### src/rtl/unary_op_control.sv
// Control sequencer for the phase-1 datapath: fetches one instruction, then
// executes NOT / NEG Ra,Rb or flags an illegal opcode and aborts.
module unary_op_control #(
  parameter logic [4:0] OP_NOT = 5'b10010,
  parameter logic [4:0] OP_NEG = 5'b10001
) (
  input  logic        clk,
  input  logic        clr,
  input  logic        start,
  input  logic [31:0] ir,
  output logic        pc_out,
  output logic        mar_in,
  output logic        pc_increment,
  output logic        pc_enable,
  output logic        mdr_read,
  output logic        mdr_enable,
  output logic        mdr_out,
  output logic        ir_enable,
  output logic        y_enable,
  output logic        zlo_enable,
  output logic        zlo_out,
  output logic [4:0]  op_code,
  output logic [15:0] reg_enable,
  output logic [15:0] reg_out,
  output logic        busy,
  output logic        done,
  output logic        illegal
);

  typedef enum logic [3:0] {
    S_IDLE    = 4'd0,
    S_T0      = 4'd1,
    S_T1      = 4'd2,
    S_T2      = 4'd3,
    S_T3      = 4'd4,
    S_T4      = 4'd5,
    S_T5      = 4'd6,
    S_T6      = 4'd7,
    S_DONE    = 4'd8,
    S_ILLEGAL = 4'd9
  } state_t;

  state_t state_q, state_d;

  logic [4:0] opc_q;
  logic [3:0] ra_q;
  logic [3:0] rb_q;

  logic        pcOut_q, marIn_q, pcInc_q;
  logic        mdrRead_q, mdrEn_q, mdrOut_q, irEn_q;
  logic        zloEn_q, zloOut_q;
  logic [4:0]  opCode_q;
  logic [15:0] regEn_q, regOut_q;
  logic        busy_q, done_q, illegal_q;

  logic [4:0] irOpc;
  logic [3:0] irRa;
  logic [3:0] irRb;
  logic       irLegal;
  logic [4:0] opcSel;
  logic [3:0] rbSel;

  assign irOpc   = ir[31:27];
  assign irRa    = ir[26:23];
  assign irRb    = ir[22:19];
  assign irLegal = (irOpc == OP_NOT) || (irOpc == OP_NEG);

  // Leaving T3 the latches are only being loaded, so T4 outputs come straight from ir.
  assign opcSel = (state_q == S_T3) ? irOpc : opc_q;
  assign rbSel  = (state_q == S_T3) ? irRb  : rb_q;

  always_comb begin
    state_d = S_IDLE;
    case (state_q)
      S_IDLE:    state_d = start ? S_T0 : S_IDLE;
      S_T0:      state_d = S_T1;
      S_T1:      state_d = S_T2;
      S_T2:      state_d = S_T3;
      S_T3:      state_d = irLegal ? S_T4 : S_ILLEGAL;
      S_T4:      state_d = S_T5;
      S_T5:      state_d = S_T6;
      S_T6:      state_d = S_DONE;
      S_DONE:    state_d = start ? S_T0 : S_IDLE;
      S_ILLEGAL: state_d = S_IDLE;
      default:   state_d = S_IDLE;
    endcase
  end

  // Outputs are registered by decoding the state being entered, so they line up with state_q.
  always_ff @(posedge clk) begin
    if (clr) begin
      state_q   <= S_IDLE;
      opc_q     <= 5'd0;
      ra_q      <= 4'd0;
      rb_q      <= 4'd0;
      pcOut_q   <= 1'b0;
      marIn_q   <= 1'b0;
      pcInc_q   <= 1'b0;
      mdrRead_q <= 1'b0;
      mdrEn_q   <= 1'b0;
      mdrOut_q  <= 1'b0;
      irEn_q    <= 1'b0;
      zloEn_q   <= 1'b0;
      zloOut_q  <= 1'b0;
      opCode_q  <= 5'd0;
      regEn_q   <= 16'd0;
      regOut_q  <= 16'd0;
      busy_q    <= 1'b0;
      done_q    <= 1'b0;
      illegal_q <= 1'b0;
    end else begin
      state_q   <= state_d;
      pcOut_q   <= 1'b0;
      marIn_q   <= 1'b0;
      pcInc_q   <= 1'b0;
      mdrRead_q <= 1'b0;
      mdrEn_q   <= 1'b0;
      mdrOut_q  <= 1'b0;
      irEn_q    <= 1'b0;
      zloEn_q   <= 1'b0;
      zloOut_q  <= 1'b0;
      opCode_q  <= 5'd0;
      regEn_q   <= 16'd0;
      regOut_q  <= 16'd0;
      busy_q    <= (state_d != S_IDLE);
      done_q    <= 1'b0;
      illegal_q <= 1'b0;

      if (state_q == S_T3) begin
        opc_q <= irOpc;
        ra_q  <= irRa;
        rb_q  <= irRb;
      end

      case (state_d)
        S_T0: begin
          pcOut_q <= 1'b1;
          marIn_q <= 1'b1;
          pcInc_q <= 1'b1;
        end
        S_T1: begin
          mdrRead_q <= 1'b1;
          mdrEn_q   <= 1'b1;
        end
        S_T2: begin
          mdrOut_q <= 1'b1;
          irEn_q   <= 1'b1;
        end
        S_T4: begin
          regOut_q <= 16'h0001 << rbSel;
          opCode_q <= opcSel;
        end
        S_T5: begin
          regOut_q <= 16'h0001 << rbSel;
          opCode_q <= opcSel;
          zloEn_q  <= 1'b1;
        end
        S_T6: begin
          zloOut_q <= 1'b1;
          regEn_q  <= 16'h0001 << ra_q;
        end
        S_DONE:    done_q    <= 1'b1;
        S_ILLEGAL: illegal_q <= 1'b1;
        default: ;
      endcase
    end
  end

  assign pc_out       = pcOut_q;
  assign mar_in       = marIn_q;
  assign pc_increment = pcInc_q;
  assign pc_enable    = 1'b0;
  assign mdr_read     = mdrRead_q;
  assign mdr_enable   = mdrEn_q;
  assign mdr_out      = mdrOut_q;
  assign ir_enable    = irEn_q;
  assign y_enable     = 1'b0;
  assign zlo_enable   = zloEn_q;
  assign zlo_out      = zloOut_q;
  assign op_code      = opCode_q;
  assign reg_enable   = regEn_q;
  assign reg_out      = regOut_q;
  assign busy         = busy_q;
  assign done         = done_q;
  assign illegal      = illegal_q;

endmodule
### config.mk
export PLATFORM = ihp-sg13g2
export DESIGN_NAME = unary_op_control
export DESIGN_NICKNAME = d
export VERILOG_FILES = /design/src/rtl/unary_op_control.sv
export SDC_FILE = /design/constraint.sdc
export NUM_CORES = 1
export LEC_CHECK = 0
export ABC_AREA = 0
export BUFFER_PORTS_ARGS = -buffer_cell sg13g2_buf_4
export CORE_ASPECT_RATIO = 0.5
export CORE_MARGIN = 22
export CORE_UTILIZATION = 51
export DETAILED_ROUTE_END_ITERATION = 8
export HOLD_SLACK_MARGIN = 0.15
export PLACE_DENSITY = 0.93
export SLEW_MARGIN = 20
export SYNTH_ARGS = -nofsm -noshare
export SYNTH_HDL_FRONTEND = slang
export SYNTH_SLANG_ARGS = --single-unit
### constraint.sdc
create_clock -name clk -period 1 [get_ports clk]
set_input_delay 0.15 -clock clk [delete_from_list [all_inputs] [get_ports clk]]
set_output_delay 0.15 -clock clk [all_outputs]
set_load 0.05 [all_outputs]
### ihp-sg13g2_excerpts/config.mk
# Excerpt of ihp-sg13g2/config.mk
# The design's config.mk overrides what is set with ?=.
export DONT_USE_CELLS += \
sg13g2_lgcp_1 \
sg13g2_sighold \
sg13g2_slgcp_1 \
sg13g2_dfrbp_2
export MIN_ROUTING_LAYER    ?= Metal2
export MAX_ROUTING_LAYER    ?= Metal5
### ihp-sg13g2_excerpts/tech.lef
# Excerpt of ihp-sg13g2/lef/sg13g2_tech.lef
LAYER Metal1
  TYPE ROUTING ;
  DIRECTION HORIZONTAL ;
  PITCH 0.42 ;
  WIDTH 0.16 ;
END Metal1
LAYER Metal2
  TYPE ROUTING ;
  DIRECTION VERTICAL ;
  PITCH 0.48 ;
  WIDTH 0.20 ;
END Metal2
LAYER Metal3
  TYPE ROUTING ;
  DIRECTION HORIZONTAL ;
  PITCH 0.42 ;
  WIDTH 0.20 ;
END Metal3
LAYER Metal4
  TYPE ROUTING ;
  DIRECTION VERTICAL ;
  PITCH 0.48 ;
  WIDTH 0.20 ;
END Metal4
LAYER Metal5
  TYPE ROUTING ;
  DIRECTION HORIZONTAL ;
  PITCH 0.42 ;
  WIDTH 0.20 ;
END Metal5
# Excerpt of ihp-sg13g2/lef/sg13g2_stdcell.lef
SITE CoreSite
  CLASS CORE ;
  SIZE 0.48 BY 3.78 ;
END CoreSite
### ihp-sg13g2_excerpts/setRC.tcl
# Excerpt of ihp-sg13g2/setRC.tcl
# kohm/um and pF/um, for estimates until the routed wires are extracted.
set_layer_rc -layer Metal2 -resistance 2.53519E-03 -capacitance 1.69121E-04
set_layer_rc -layer Metal3 -resistance 1.54329E-03 -capacitance 1.82832E-04
set_layer_rc -layer Metal4 -resistance 6.31424E-04 -capacitance 1.66454E-04
set_layer_rc -layer Metal5 -resistance 6.84051E-04 -capacitance 8.57431E-05
set_wire_rc -signal -resistance 2.07259E-03 -capacitance 1.73072E-04
set_wire_rc -clock -resistance 2.48603E-03 -capacitance 1.44812E-04
### ihp-sg13g2_excerpts/cells.lib
/* Parts of the Liberty data used for synthesis and timing (excerpt, values as in the source).
   Cells: for some kinds of gate, the type with the most total area after synthesis of run 1. Some
   cells of the worst setup path after synthesis of run 1 are included. Delay tables are given for
   some arcs of that path. The other tables are samples, cut to their first index points. Other
   cells, attributes and tables are omitted. */
/* ihp-sg13g2/lib/sg13g2_stdcell_typ_1p20V_25C.lib */
library (sg13g2_stdcell_typ_1p20V_25C) {
  delay_model : table_lookup;
  capacitive_load_unit (1,pf);
  leakage_power_unit : "1pW";
  time_unit : "1ns";
  voltage_unit : "1V";
  input_threshold_pct_fall : 50;
  input_threshold_pct_rise : 50;
  nom_temperature : 25;
  nom_voltage : 1.2;
  output_threshold_pct_fall : 50;
  output_threshold_pct_rise : 50;
  slew_lower_threshold_pct_fall : 20;
  slew_lower_threshold_pct_rise : 20;
  slew_upper_threshold_pct_fall : 80;
  slew_upper_threshold_pct_rise : 80;
  operating_conditions (sg13g2_stdcell_typ_1p20V_25C) {
    process : 1;
    temperature : 25;
    voltage : 1.2;
  }
  lu_table_template (TIMING_DELAY_7x7ds1) {
    variable_1 : input_net_transition;
    variable_2 : total_output_net_capacitance;
  }
  power_lut_template (passive_POWER_7x1ds1) {
    variable_1 : input_transition_time;
  }
  cell (sg13g2_and3_2) {
    area : 12.7008;
    pin (X) {
      direction : "output";
      function : "(A*B*C)";
      timing () {
        related_pin : "B";
        timing_sense : positive_unate;
        timing_type : combinational;
        cell_rise (TIMING_DELAY_7x7ds1) {
          index_1 ("0.0186, 0.0966, 0.174, 0.3294, 0.6408, 1.263, 2.5074");
          index_2 ("0.001, 0.0468, 0.078, 0.1296, 0.216, 0.36, 0.6");
          values ( \
            "0.121094, 0.210044, 0.255274, 0.32805, 0.448608, 0.648675, 0.982184", \
            "0.153584, 0.242931, 0.288392, 0.361214, 0.481827, 0.681967, 1.01656", \
            "0.179479, 0.270298, 0.315952, 0.388795, 0.509439, 0.709676, 1.04321", \
            "0.220003, 0.314374, 0.360346, 0.433504, 0.554166, 0.754666, 1.08818", \
            "0.280307, 0.381701, 0.428512, 0.500585, 0.62096, 0.820976, 1.15489", \
            "0.364509, 0.480918, 0.528895, 0.600924, 0.720674, 0.920686, 1.25366", \
            "0.480071, 0.618376, 0.672422, 0.747682, 0.869313, 1.06818, 1.39952" \
          );
        }
      }
    }
    pin (A) {
      direction : "input";
      capacitance : 0.00255446;
    }
    pin (B) {
      direction : "input";
      capacitance : 0.00252396;
    }
    pin (C) {
      direction : "input";
      capacitance : 0.00252784;
    }
  }
  cell (sg13g2_dfrbpq_1) {
    area : 48.9888;
    cell_leakage_power : 510.516;
    pin (Q) {
      direction : "output";
      function : "IQ";
      timing () {
        related_pin : "CLK";
        timing_sense : non_unate;
        timing_type : rising_edge;
        cell_rise (TIMING_DELAY_7x7ds1) {
          index_1 ("0.0186, 0.0966, 0.174, 0.3294, 0.6408, 1.263, 2.5074");
          index_2 ("0.001, 0.0234, 0.039, 0.0648, 0.108, 0.18, 0.3");
          values ( \
            "0.156312, 0.221556, 0.264872, 0.336742, 0.456284, 0.655461, 0.98727", \
            "0.193883, 0.259702, 0.303134, 0.374646, 0.494267, 0.693571, 1.02603", \
            "0.219552, 0.28525, 0.328671, 0.400172, 0.519756, 0.718981, 1.05283", \
            "0.258003, 0.323679, 0.367198, 0.438686, 0.558207, 0.75734, 1.0894", \
            "0.313349, 0.378983, 0.422406, 0.494019, 0.613563, 0.812697, 1.14462", \
            "0.389671, 0.455303, 0.498808, 0.570266, 0.689911, 0.889149, 1.22102", \
            "0.492522, 0.55849, 0.601935, 0.673454, 0.793027, 0.992345, 1.32417" \
          );
        }
      }
    }
    pin (CLK) {
      direction : "input";
      capacitance : 0.00276968;
      internal_power () {
        rise_power (passive_POWER_7x1ds1) {
          index_1 ("0.0186, 0.0966, 0.174");
          values ( \
            "0.0110468, 0.0106605, 0.0106869" \
          );
        }
      }
    }
    pin (D) {
      direction : "input";
      capacitance : 0.00141962;
    }
    pin (RESET_B) {
      direction : "input";
      capacitance : 0.00508666;
    }
    ff (IQ,IQN) {
      clear : "RESET_B'";
      clocked_on : "CLK";
      next_state : "D";
    }
  }
  cell (sg13g2_nand2_1) {
    area : 7.2576;
    cell_leakage_power : 81.2456;
    pin (Y) {
      direction : "output";
      function : "!(A*B)";
    }
    pin (A) {
      direction : "input";
      capacitance : 0.00288593;
    }
    pin (B) {
      direction : "input";
      capacitance : 0.00297812;
    }
  }
  cell (sg13g2_nor2_1) {
    area : 7.2576;
    cell_leakage_power : 82.9235;
    pin (Y) {
      direction : "output";
      function : "!(A+B)";
    }
    pin (A) {
      direction : "input";
      capacitance : 0.00304068;
    }
    pin (B) {
      direction : "input";
      capacitance : 0.00291906;
    }
  }
}
## Word-level counts from Yosys, hierarchy flattened

Index checks and enable logic that the tools add are counted.

- Output and inout port bits: 51
- Memories kept: 0
- Memory bits (writable): 0
- Logic and storage cells: 56
- Input bits: 35
- Latch bits: 0
- Bits in read-only memories: 0
- Register bits: 62

- Bitwise gates (word level): 2
- Order comparisons: 0
- Add/sub/neg operators: 0
- Mux-type cells: 12
- Shift-type cells: 2
- Reductions and logical operators: 7
- Divide/modulo/power cells: 0
- Equality and inequality tests: 18
- Multipliers: 0

Operators with widths:

| operator | number |
|---|---|
| case mux 4 bit (8 select lines) | 1 |
| << shifter 1 x 4 -> 16 bit (first input constant) | 2 |
| == test 4 x 3 -> 1 bit (second input constant) | 7 |
| == test 4 x 2 -> 1 bit (second input constant) | 4 |
| == test 4 bit (second input constant) | 3 |
| == test 5 bit (second input constant) | 2 |
| == test 4 x 1 -> 1 bit (second input constant) | 2 |
| 2-to-1 mux 1 bit | 8 |
| 2-to-1 mux 4 bit | 2 |
| OR reduction 2 bit | 4 |
| 2-to-1 mux 5 bit | 1 |
| logical NOT 4 bit | 1 |
| nonzero test 4 bit | 1 |
| inverter 1 bit | 2 |
| logical OR 1 bit | 1 |

## Logic depth before layout (Yosys ltp)

Gate-level depths: netlist of run 1.

- Word-level depth: 8
- Depth in mapped cells: 6
- Gate-level depth less buffers: 4

## Least setup slack after synthesis of run 1

OpenSTA, ideal clock, no wires.

- Path kind: register to register
- From: register state_q[2]
- To: register regEn_q[12] (netlist: reg_enable[12])
- Slack: 0.069 ns
- Arrival time: 0.800 ns
- Stages on the path, launching flop included: 5
- Period minus slack after synthesis: 0.931 ns
- Setup time: 0.131 ns
- Required time: 0.869 ns
- Path buffers: 0
- Path through: dfrbpq_1 -> nor2b_2 -> and3_2 -> nand3_1 -> nor3_2

- Word-level cells in the longest chain between the ends: 6
- Elaborated cells on any way between the ends: 14
- Those cells by class: eq/ne (9); mux (1); bitwise (1); reduce/logical (3)

RTL lines:

| element | line | source |
|---|---|---|
| from (decl) | 43 | `state_t state_q, state_d;` |
| from (signal assigned) | 112 | `state_q <= state_d;` |
| == test 4 bit or logical NOT 4 bit (tied branches) | 74 | `case (state_q)` |
| OR reduction 2 bit (no source line) | -- |  |
| case mux 4 bit (8 select lines) (*) | 74 |  |
| == test 4 x 3 -> 1 bit (*) | 135 | `case (state_d)` |
| inverter 1 bit (no source line) (*) | -- |  |
| OR reduction 2 bit (no source line) (*) | -- |  |
| to (signal assigned) | 160 | `regEn_q <= 16'h0001 << ra_q;` |
| to (decl) | 53 | `logic [15:0] regEn_q, regOut_q;` |

Every way passes the cells marked *; elsewhere a longest branch is shown, timed or not.
A chain may end at the register's enable or synchronous reset.

## Worst setup path after layout of run 1

- From: input ir[31]
- To: register regOut_q[13] (netlist: reg_out[13])

- Word-level cells in the longest chain between the ends: 8
- Elaborated cells on any way between the ends: 10
- Those cells by class: eq/ne (4); mux (2); bitwise (1); reduce/logical (3)

RTL lines:

| element | line | source |
|---|---|---|
| from (decl) | 10 | `input logic [31:0] ir,` |
| == test 5 bit | 66 | `assign irLegal = (irOpc == OP_NOT) \|\| (irOpc == OP_NEG);` |
| logical OR 1 bit (*) | 66 |  |
| 2-to-1 mux 4 bit (*) | 79 | `S_T3: state_d = irLegal ? S_T4 : S_ILLEGAL;` |
| case mux 4 bit (8 select lines) (*) | 74 |  |
| == test 4 x 3 -> 1 bit | 135 |  |
| OR reduction 2 bit (no source line) (*) | -- |  |
| inverter 1 bit (no source line) (*) | -- |  |
| OR reduction 2 bit (no source line) (*) | -- |  |
| to (signal assigned) | 150 | `regOut_q <= 16'h0001 << rbSel;` |
| to (signal assigned) | 154 | `regOut_q <= 16'h0001 << rbSel;` |
| to (decl) | 53 |  |

Marks and branches as above.

## Use of the excerpt's cells after synthesis of run 1

Cells by type:

| cell type | number | area of all instances (µm²) |
|---|---|---|
| dfrbpq_1 | 62 | 3037.3 |
| nor2_1 | 32 | 232.2 |
| nand2_1 | 22 | 159.7 |
| and3_2 | 1 | 12.7 |
| types not in the excerpt (31) | 109 | 1264.5 |
| all cells | 226 | 4706.4 |

## Cell delays on the worst setup path before layout of run 1

OpenSTA, ideal clock, no wires.

- Path kind: register to register
- Launch clock arrival: 0.0000 ns

Arcs:

| cell type | pins | edges | input transition (ns) | fanout | load (pF) | cell delay (ns) |
|---|---|---|---|---|---|---|
| dfrbpq_1 | CLK->Q | rise->rise | 0.0000 | 7 | 0.0236 | 0.2130 |
| nor2b_2 | B_N->Y | rise->rise | 0.1039 | 6 | 0.0207 | 0.1773 |
| and3_2 | B->X | rise->rise | 0.1106 | 4 | 0.0107 | 0.1772 |
| nand3_1 | C->Y | rise->fall | 0.0495 | 4 | 0.0146 | 0.1509 |
| nor3_2 | C->Y | fall->rise | 0.1498 | 1 | 0.0014 | 0.0814 |

- Arrival time: 0.7998 ns
- Required time: 0.8689 ns
- Slack: 0.0692 ns

==> impl_metrics.yaml, run 1 <==
run_status:
  outcome: "finished with violations"
  violations: "max-fanout violations, negative setup slack"
synth:
  synthTopCellsByArea: "dfrbpq_1 (65%), nor2_1 (4.9%), nand2_1 (3.4%)"
  syn-cell-area_mm2: 0.004707
  synth_top_area_cell: "dfrbpq_1"
  yosys_register_bits: 62
  syn_avg_cell_area_um2: 20.83
  synth_top_flop_cell: "dfrbpq_1"
  ys_types: 35
  synth_top_area_share_pct: 64.54
  synth.most_common_cell: "dfrbpq_1"
  netlist_instances: 226
  synth-seq-area-share_pct: 64.54
  ys_top_cells_by_count: "dfrbpq_1 (62), nor2_1 (32), nand2_1 (22)"
  ys_warn_count: 1
routing:
  ant_nets: 0
  dr_wl_metal3_um: 4908
  metal2_length_um: 6850
  drtPass1Iterations: 5
  wirelength_um: 12720
  wl_metal4_um: 965
  viasPerCell: 5.839
  dr.first_iter.drc_count: 243
  avgRoutedWirePerCell_um: 30.51
  vias: 2435
  drc_errors: 0
clock_network:
  cts.sinks: 62
  clkTransAtPathRegs_ns: 0.03
  insertion_delay_ns: 0.34
  cts_made_buffers: 17
  cts_buffer_depth: 2
  h-tree-depth: 4
  cts_root_buf: "buf_4"
  cts_tree: "built"
critical_path:
  cpPeakStageDelay_ns: 0.35
  worst_setup_path_end_kind: "register"
  cp_num_buf_inv: 5
  r2r-start: "state_q[3]$_SDFF_PP0_"
  critPathLaunchType: "primary input"
  arrival_ns: 1.28
  reg2reg_slack_ns: -0.05
  required_ns: 1.21
  r2r_end: "ra_q[1]$_SDFFE_PP0P_"
  criticalPathCategory: "in -> reg"
  rr_worst_depth: 7
  path_cells: "dlygate4sd3_1 -> buf_4 -> inv_2 -> nor4_2 -> buf_2 -> a22oi_1 -> buf_4 -> nor2_2"
  crit_fanout: 4
  crit_slowest_cell: "dlygate4sd3_1"
  critical-path-top-delay-family: "buffers and inverters"
  crit_top_cell: "buf_4"
  crit_cells: 8
timing:
  post-route-min-period_ns: 1.066
  finalClockSkew_ns: 0.004523
  fmax_mhz: 938.3
  finalMaxSlewViolations: 0
  fin_ws_ns: -0.06571
  rsz0062_at_grt: "true"
  fanout_violations: 1
  slew_headroom_pct: 91.93
  setup_viol: 23
  holdWs_ns: 0.2342
  hold_viol: 0
  timing.final.crit_share_pct: 106.6
  worstMarginPinSlew_ns: 0.2023
floorplan:
  die_w_um: 179.9
  fp.dieH_um: 111.9
  placeableCoreArea_mm2: 0.008698
  ios: 86
  dieArea_mm2: 0.02013
  tapCellCount: 0
  rows: 17
  initial_core_util_pct: 54.11
power_and_ir_drop:
  ir_worst_vdd_v: 0.01445
  p_per_area_mw_per_mm2: 824.0
  leakage_nw: 173.7
cells_and_area:
  design_area_mm2: 0.007109
  final_nets: 452
  synthToLayoutAreaGrowth_pct: 51.04
  insertedDiodeCount: 0
  drive_gt1_share_pct: 36.69
job:
  cap_violations: 0
global_routing:
  grt_max_degree: 17
  grt_pass1_vias: 2323
  grt_pass1_wl_um: 16160
  antenna_found_initial: 0
  track_usage_pct: 7.416
  gr-total-overflow: 0
placed_design:
  hpwlAfterDp_um: 6951
  gp_congestion: 0.4997
  placed_cell_area_mm2: 0.005998
  portBuffers: 64
  pre_cts_slack_ns: -0.07181
min_path:
  min_path_cells: 5
  whs_endpoint: "illegal$_SDFF_PP0_"
  hp-class: "in -> reg"
  min-delay-start: "ir[28]"
[worst max path at each step]
stage                                     start                   endpoint
after detailed placement  state_q[3]$_SDFF_PP0_     reg_out[12]$_SDFF_PP0_
after global routing      state_q[3]$_SDFF_PP0_       ra_q[1]$_SDFFE_PP0P_
after floorplan           state_q[2]$_SDFF_PP0_  reg_enable[12]$_SDFF_PP0_
after CTS                 state_q[3]$_SDFF_PP0_     reg_out[13]$_SDFF_PP0_
final                                    ir[31]     reg_out[13]$_SDFF_PP0_
after global placement    state_q[3]$_SDFF_PP0_     reg_out[11]$_SDFF_PP0_
[power breakdown]
group          switching [mW]  internal [mW]
Combinational           0.285          0.200
Sequential             0.0256           3.41
Clock                   0.731           1.21
[cell families (layout without fill, tap and decap cells)]
| logic type | after synthesis | after routing | synth area share [%] |
|---|---|---|---|
| XOR/XNOR | 3 | 3 | 0.9252 |
| AND/OR/NAND/NOR | 113 | 113 | 22.36 |
| AO/OA/AOI/OAI | 25 | 25 | 5.047 |
| multiplexers | 3 | 3 | 1.195 |
| buffers and inverters | 18 | 147 | 5.629 |
| other | 2 | 64 | 0.3084 |
| flip-flops | 62 | 62 | 64.54 |
[placed cells by master, fill, tap and decap left out, types with 7 or more instances in the layout]
cell type and n:
a21oi_1 10, nor4_2 7, nor2_2 21, nor2_1 14, dlygate4sd3_1 14, nand2b_1 8
nor3_1 10, buf_1 28, buf_4 73, nand2_1 21, dfrbpq_1 58, buf_8 20
tiehi 62
[worst register-to-register path: cells and delay by family, from the launching register on]
family | cells | stage delay, ns
buf+inv | 3 | 0.30
compound gates | 1 | 0.12
flops | 1 | 0.18
simple gates | 3 | 0.28
[stage by stage]
stage / TNS (ns) / total power [mW] / instances / utilization (%)
4_1_cts: -0.08790 / 5.713 / 404 / 78.66
5_1_grt: -1.996 / 6.012 / 417 / 81.73
3_3_place_gp: 0 / 3.780 / 357 / 68.96
6_report: -0.5946 / 5.858 / 417 / 81.73
2_1_floorplan: 0 / 3.741 / 288 / -
3_5_place_dp: -0.5631 / 3.791 / 357 / 68.96
[state kept, by name, summed over array words and instances (netlist names)]
register      flops
busy              1
done              1
illegal           1
ir_enable         1
mdr_enable        1
op_code           5
opc_q             5
pc_increment      1
ra_q              4
rb_q              4
reg_enable       16
reg_out          16
state_q           4
zlo_enable        1
zlo_out           1
[area by class of cell]
cell class              count  area, um2
multi-input cells         144       1539
inverters                   3      18.14
tie cells                  64      464.5
repair buffers            125       1640
clock buffers              17      391.9
flip-flops and latches     62       3045
fillers                   255       1589
clock inverters             2      10.89
[timing repair]
action / in CTS / in global routing
setup buffers: 13 / 15
hold buffers: 15 / 0
resized for setup: 14 / 35
pin swaps: 10 / 12
hold endpoints to repair: 36 / 0
endpoints found under the setup margin: 24 / 45
[per-layer routing]
| metal | track usage, % | vias to the layer above | part of all wire (%) |
|---|---|---|---|
| Metal1 | - | 1123 | - |
| Metal2 | 19.65 | 1170 | 54 |
| Metal3 | 10.39 | 142 | 39 |
| Metal4 | 0.8463 | 0 | 7.6 |
| Metal5 | 0 | - | 0 |
(Power assumes the default switching activity.)
==> run 2: changes to the inputs <==
--- a/config.mk
+++ b/config.mk
@@ -14,6 +14,8 @@
 export HOLD_SLACK_MARGIN = 0.15
 export PLACE_DENSITY = 0.93
+export REMOVE_ABC_BUFFERS = 1
 export SLEW_MARGIN = 20
 export SYNTH_ARGS = -nofsm -noshare
 export SYNTH_HDL_FRONTEND = slang
 export SYNTH_SLANG_ARGS = --single-unit
+export TNS_END_PERCENT = 50
==> constraint.sdc (replaced) <==
create_clock -name clk -period 1 [get_ports clk]
set_input_delay 0.25 -clock clk [delete_from_list [all_inputs] [get_ports clk]]
set_output_delay 0.25 -clock clk [all_outputs]
set_load 0.05 [all_outputs]
==> run 2 against run 1 <==
Against the previous run:
- the flow still finishes with violations (max-fanout violations, negative setup slack)
- via count rose by 1.9%
- core utilization fell by 0.79 points
- clock power about the same
- count of clock-buffer cells in the layout did not move
- die area stayed put
- total power down 0.50%
- sequential share of layout area grew 0.42 points
- sequential power barely moved
- global-route usage rose by 0.59 points
- non-clock buffer count shrank 7
- worst hold slack worse by 0.0045 ns
- critical path type is now reg -> reg
- largest cell class unchanged
- highest routed layer is now Metal5
==> impl_metrics.yaml, run 2 (synthesis gave the netlist of run 1 again) <==
run_status:
  outcome: "finished with violations"
  violations: "max-fanout violations, negative setup slack"
floorplan:
  tapCellCount: 0
  die_w_um: 179.9
  initial_core_util_pct: 54.11
  ios: 86
  placeableCoreArea_mm2: 0.008698
  fp.dieH_um: 111.9
  rows: 17
  dieArea_mm2: 0.02013
clock_network:
  h-tree-depth: 4
  cts_buffer_depth: 2
  cts_tree: "built"
  cts_made_buffers: 17
  cts.sinks: 62
  cts_root_buf: "buf_4"
  insertion_delay_ns: 0.33
  clkTransAtPathRegs_ns: 0.04
cells_and_area:
  insertedDiodeCount: 0
  synthToLayoutAreaGrowth_pct: 49.58
  final_nets: 445
  mostFrequentLayoutCells: "buf_4 (74), tiehi (62), dfrbpq_1 (58), nand2_1 (21), buf_8 (21)"
  fillers: 259
  design_area_mm2: 0.007040
  final_common_cell: "buf_4"
  drive_gt1_share_pct: 37.07
timing:
  timing.final.crit_share_pct: 109.2
  holdWs_ns: 0.2298
  hold_viol: 0
  setup_viol: 30
  post-route-min-period_ns: 1.092
  fanout_violations: 1
  finalMaxSlewViolations: 0
  slew_headroom_pct: 91.34
  fin_setup_tns_ns: -1.365
  rsz0062_at_grt: "true"
  finalClockSkew_ns: 0.007486
  fmax_mhz: 915.7
  fin_ws_ns: -0.09202
  worstMarginPinSlew_ns: 0.2171
critical_path:
  crit_slowest_cell: "dfrbpq_2"
  cpPeakStageDelay_ns: 0.20
  critPathLaunchType: "register"
  cp_num_buf_inv: 3
  crit_start: "state_q[3]$_SDFF_PP0_"
  r2r-start: "state_q[3]$_SDFF_PP0_"
  rr_worst_depth: 7
  path_cells: "buf_2 -> nor2b_2 -> and3_2 -> buf_1 -> nand3_1 -> buf_4 -> nor2_2"
  arrival_ns: 1.29
  criticalPathCategory: "reg -> reg"
  r2r_end: "reg_enable[13]$_SDFF_PP0_"
  worst_setup_path_end_kind: "register"
  crit_fanout: 4
  required_ns: 1.20
  reg2reg_slack_ns: -0.09
  critical-path-top-delay-family: "simple AND/OR/NAND/NOR gates"
routing:
  avgRoutedWirePerCell_um: 31.90
  vias: 2481
  dr_wl_metal3_um: 4892
  viasPerCell: 6.051
  drtPass1Iterations: 4
  wirelength_um: 13080
  drc_errors: 0
  metal2_length_um: 6433
  top_layer: "Metal5"
  wl_metal4_um: 1695
  dr.first_iter.drc_count: 283
  ant_nets: 0
job:
  cap_violations: 0
min_path:
  hp-class: "in -> reg"
  min-delay-start: "clr"
  min_path_cells: 3
  whs_endpoint: "rb_q[3]$_SDFF_PP0_"
placed_design:
  placed_cell_area_mm2: 0.006026
  hpwlAfterDp_um: 7338
  portBuffers: 64
  gp_congestion: 0.5013
global_routing:
  grt_pass1_vias: 2311
  track_usage_pct: 8.004
  gr-total-overflow: 0
  antenna_found_initial: 0
  grt_max_degree: 17
  grt_pass1_wl_um: 17170
power_and_ir_drop:
  ir_worst_vdd_v: 0.004398
  leakage_nw: 177.8
  p_per_area_mw_per_mm2: 827.9
## run 2: changes by cell type in the layout (fill, tap and decap cells not counted), moves of 3 or more
cell / delta
dlygate4sd3_1: -3
buf_2: +4
buf_1: -11
nor2_2: -3
nor2_1: +3
## run 2: how the worst max path moves through the flow
stage	depth (start not counted)	slack, ns	end
after floorplan	4	-0.12	reg_out[12]$_SDFF_PP0_
after global placement	6	-0.04	op_code[3]$_SDFF_PP0_
after detailed placement	6	-0.12	op_code[1]$_SDFF_PP0_
after CTS	6	-0.01	reg_out[11]$_SDFF_PP0_
final	7	-0.09	reg_enable[13]$_SDFF_PP0_
after global routing	7	-0.16	reg_enable[13]$_SDFF_PP0_
## run 2: per-layer routing
layer   GRT usage (%)  vias to the layer above
Metal3          10.67                      205
Metal1              -                     1110
Metal4         0.8005                        8
Metal5              0                        -
Metal2          22.03                     1158
## run 2: what timing repair did
action | CTS | global route
pin swaps | 9 | 14
hold buffers | 13 | 0
resized for setup | 18 | 31
endpoints found under the setup margin | 30 | 47
hold endpoints to repair | 14 | 0
setup buffers | 13 | 7
## run 2: area by class of cell
class / instances / area [um2] / share of cell area, %
Multi-Input combinational cell: 144 / 1511 / 21.47
Sequential cell: 62 / 3045 / 43.25
Clock buffer: 17 / 391.9 / 5.567
Inverter: 3 / 16.33 / 0.2320
Timing Repair Buffer: 118 / 1600 / 22.73
Tie cell: 64 / 464.5 / 6.598
Clock inverter: 2 / 10.89 / 0.1546
## run 2: where the power goes
group / internal (mW) / switching, mW
logic: 0.180 / 0.282
clock network: 1.21 / 0.726
registers: 3.41 / 0.0250
## run 2: tightest hold or removal path, delay by kind of cell
kind	cells	cell delay, ns
compound gates	1	0.05
buf+inv	2	0.23
## run 2: through the flow
step	instances	worst slack, ns	power (mW)	util [%]
4_1_cts	403	-0.01417	5.739	78.70
3_5_place_dp	358	-0.1237	3.802	69.27
2_1_floorplan	273	-0.1209	3.644	-
6_report	410	-0.09202	5.828	80.93
5_1_grt	410	-0.1579	5.971	80.93
3_3_place_gp	358	-0.04284	3.787	69.27
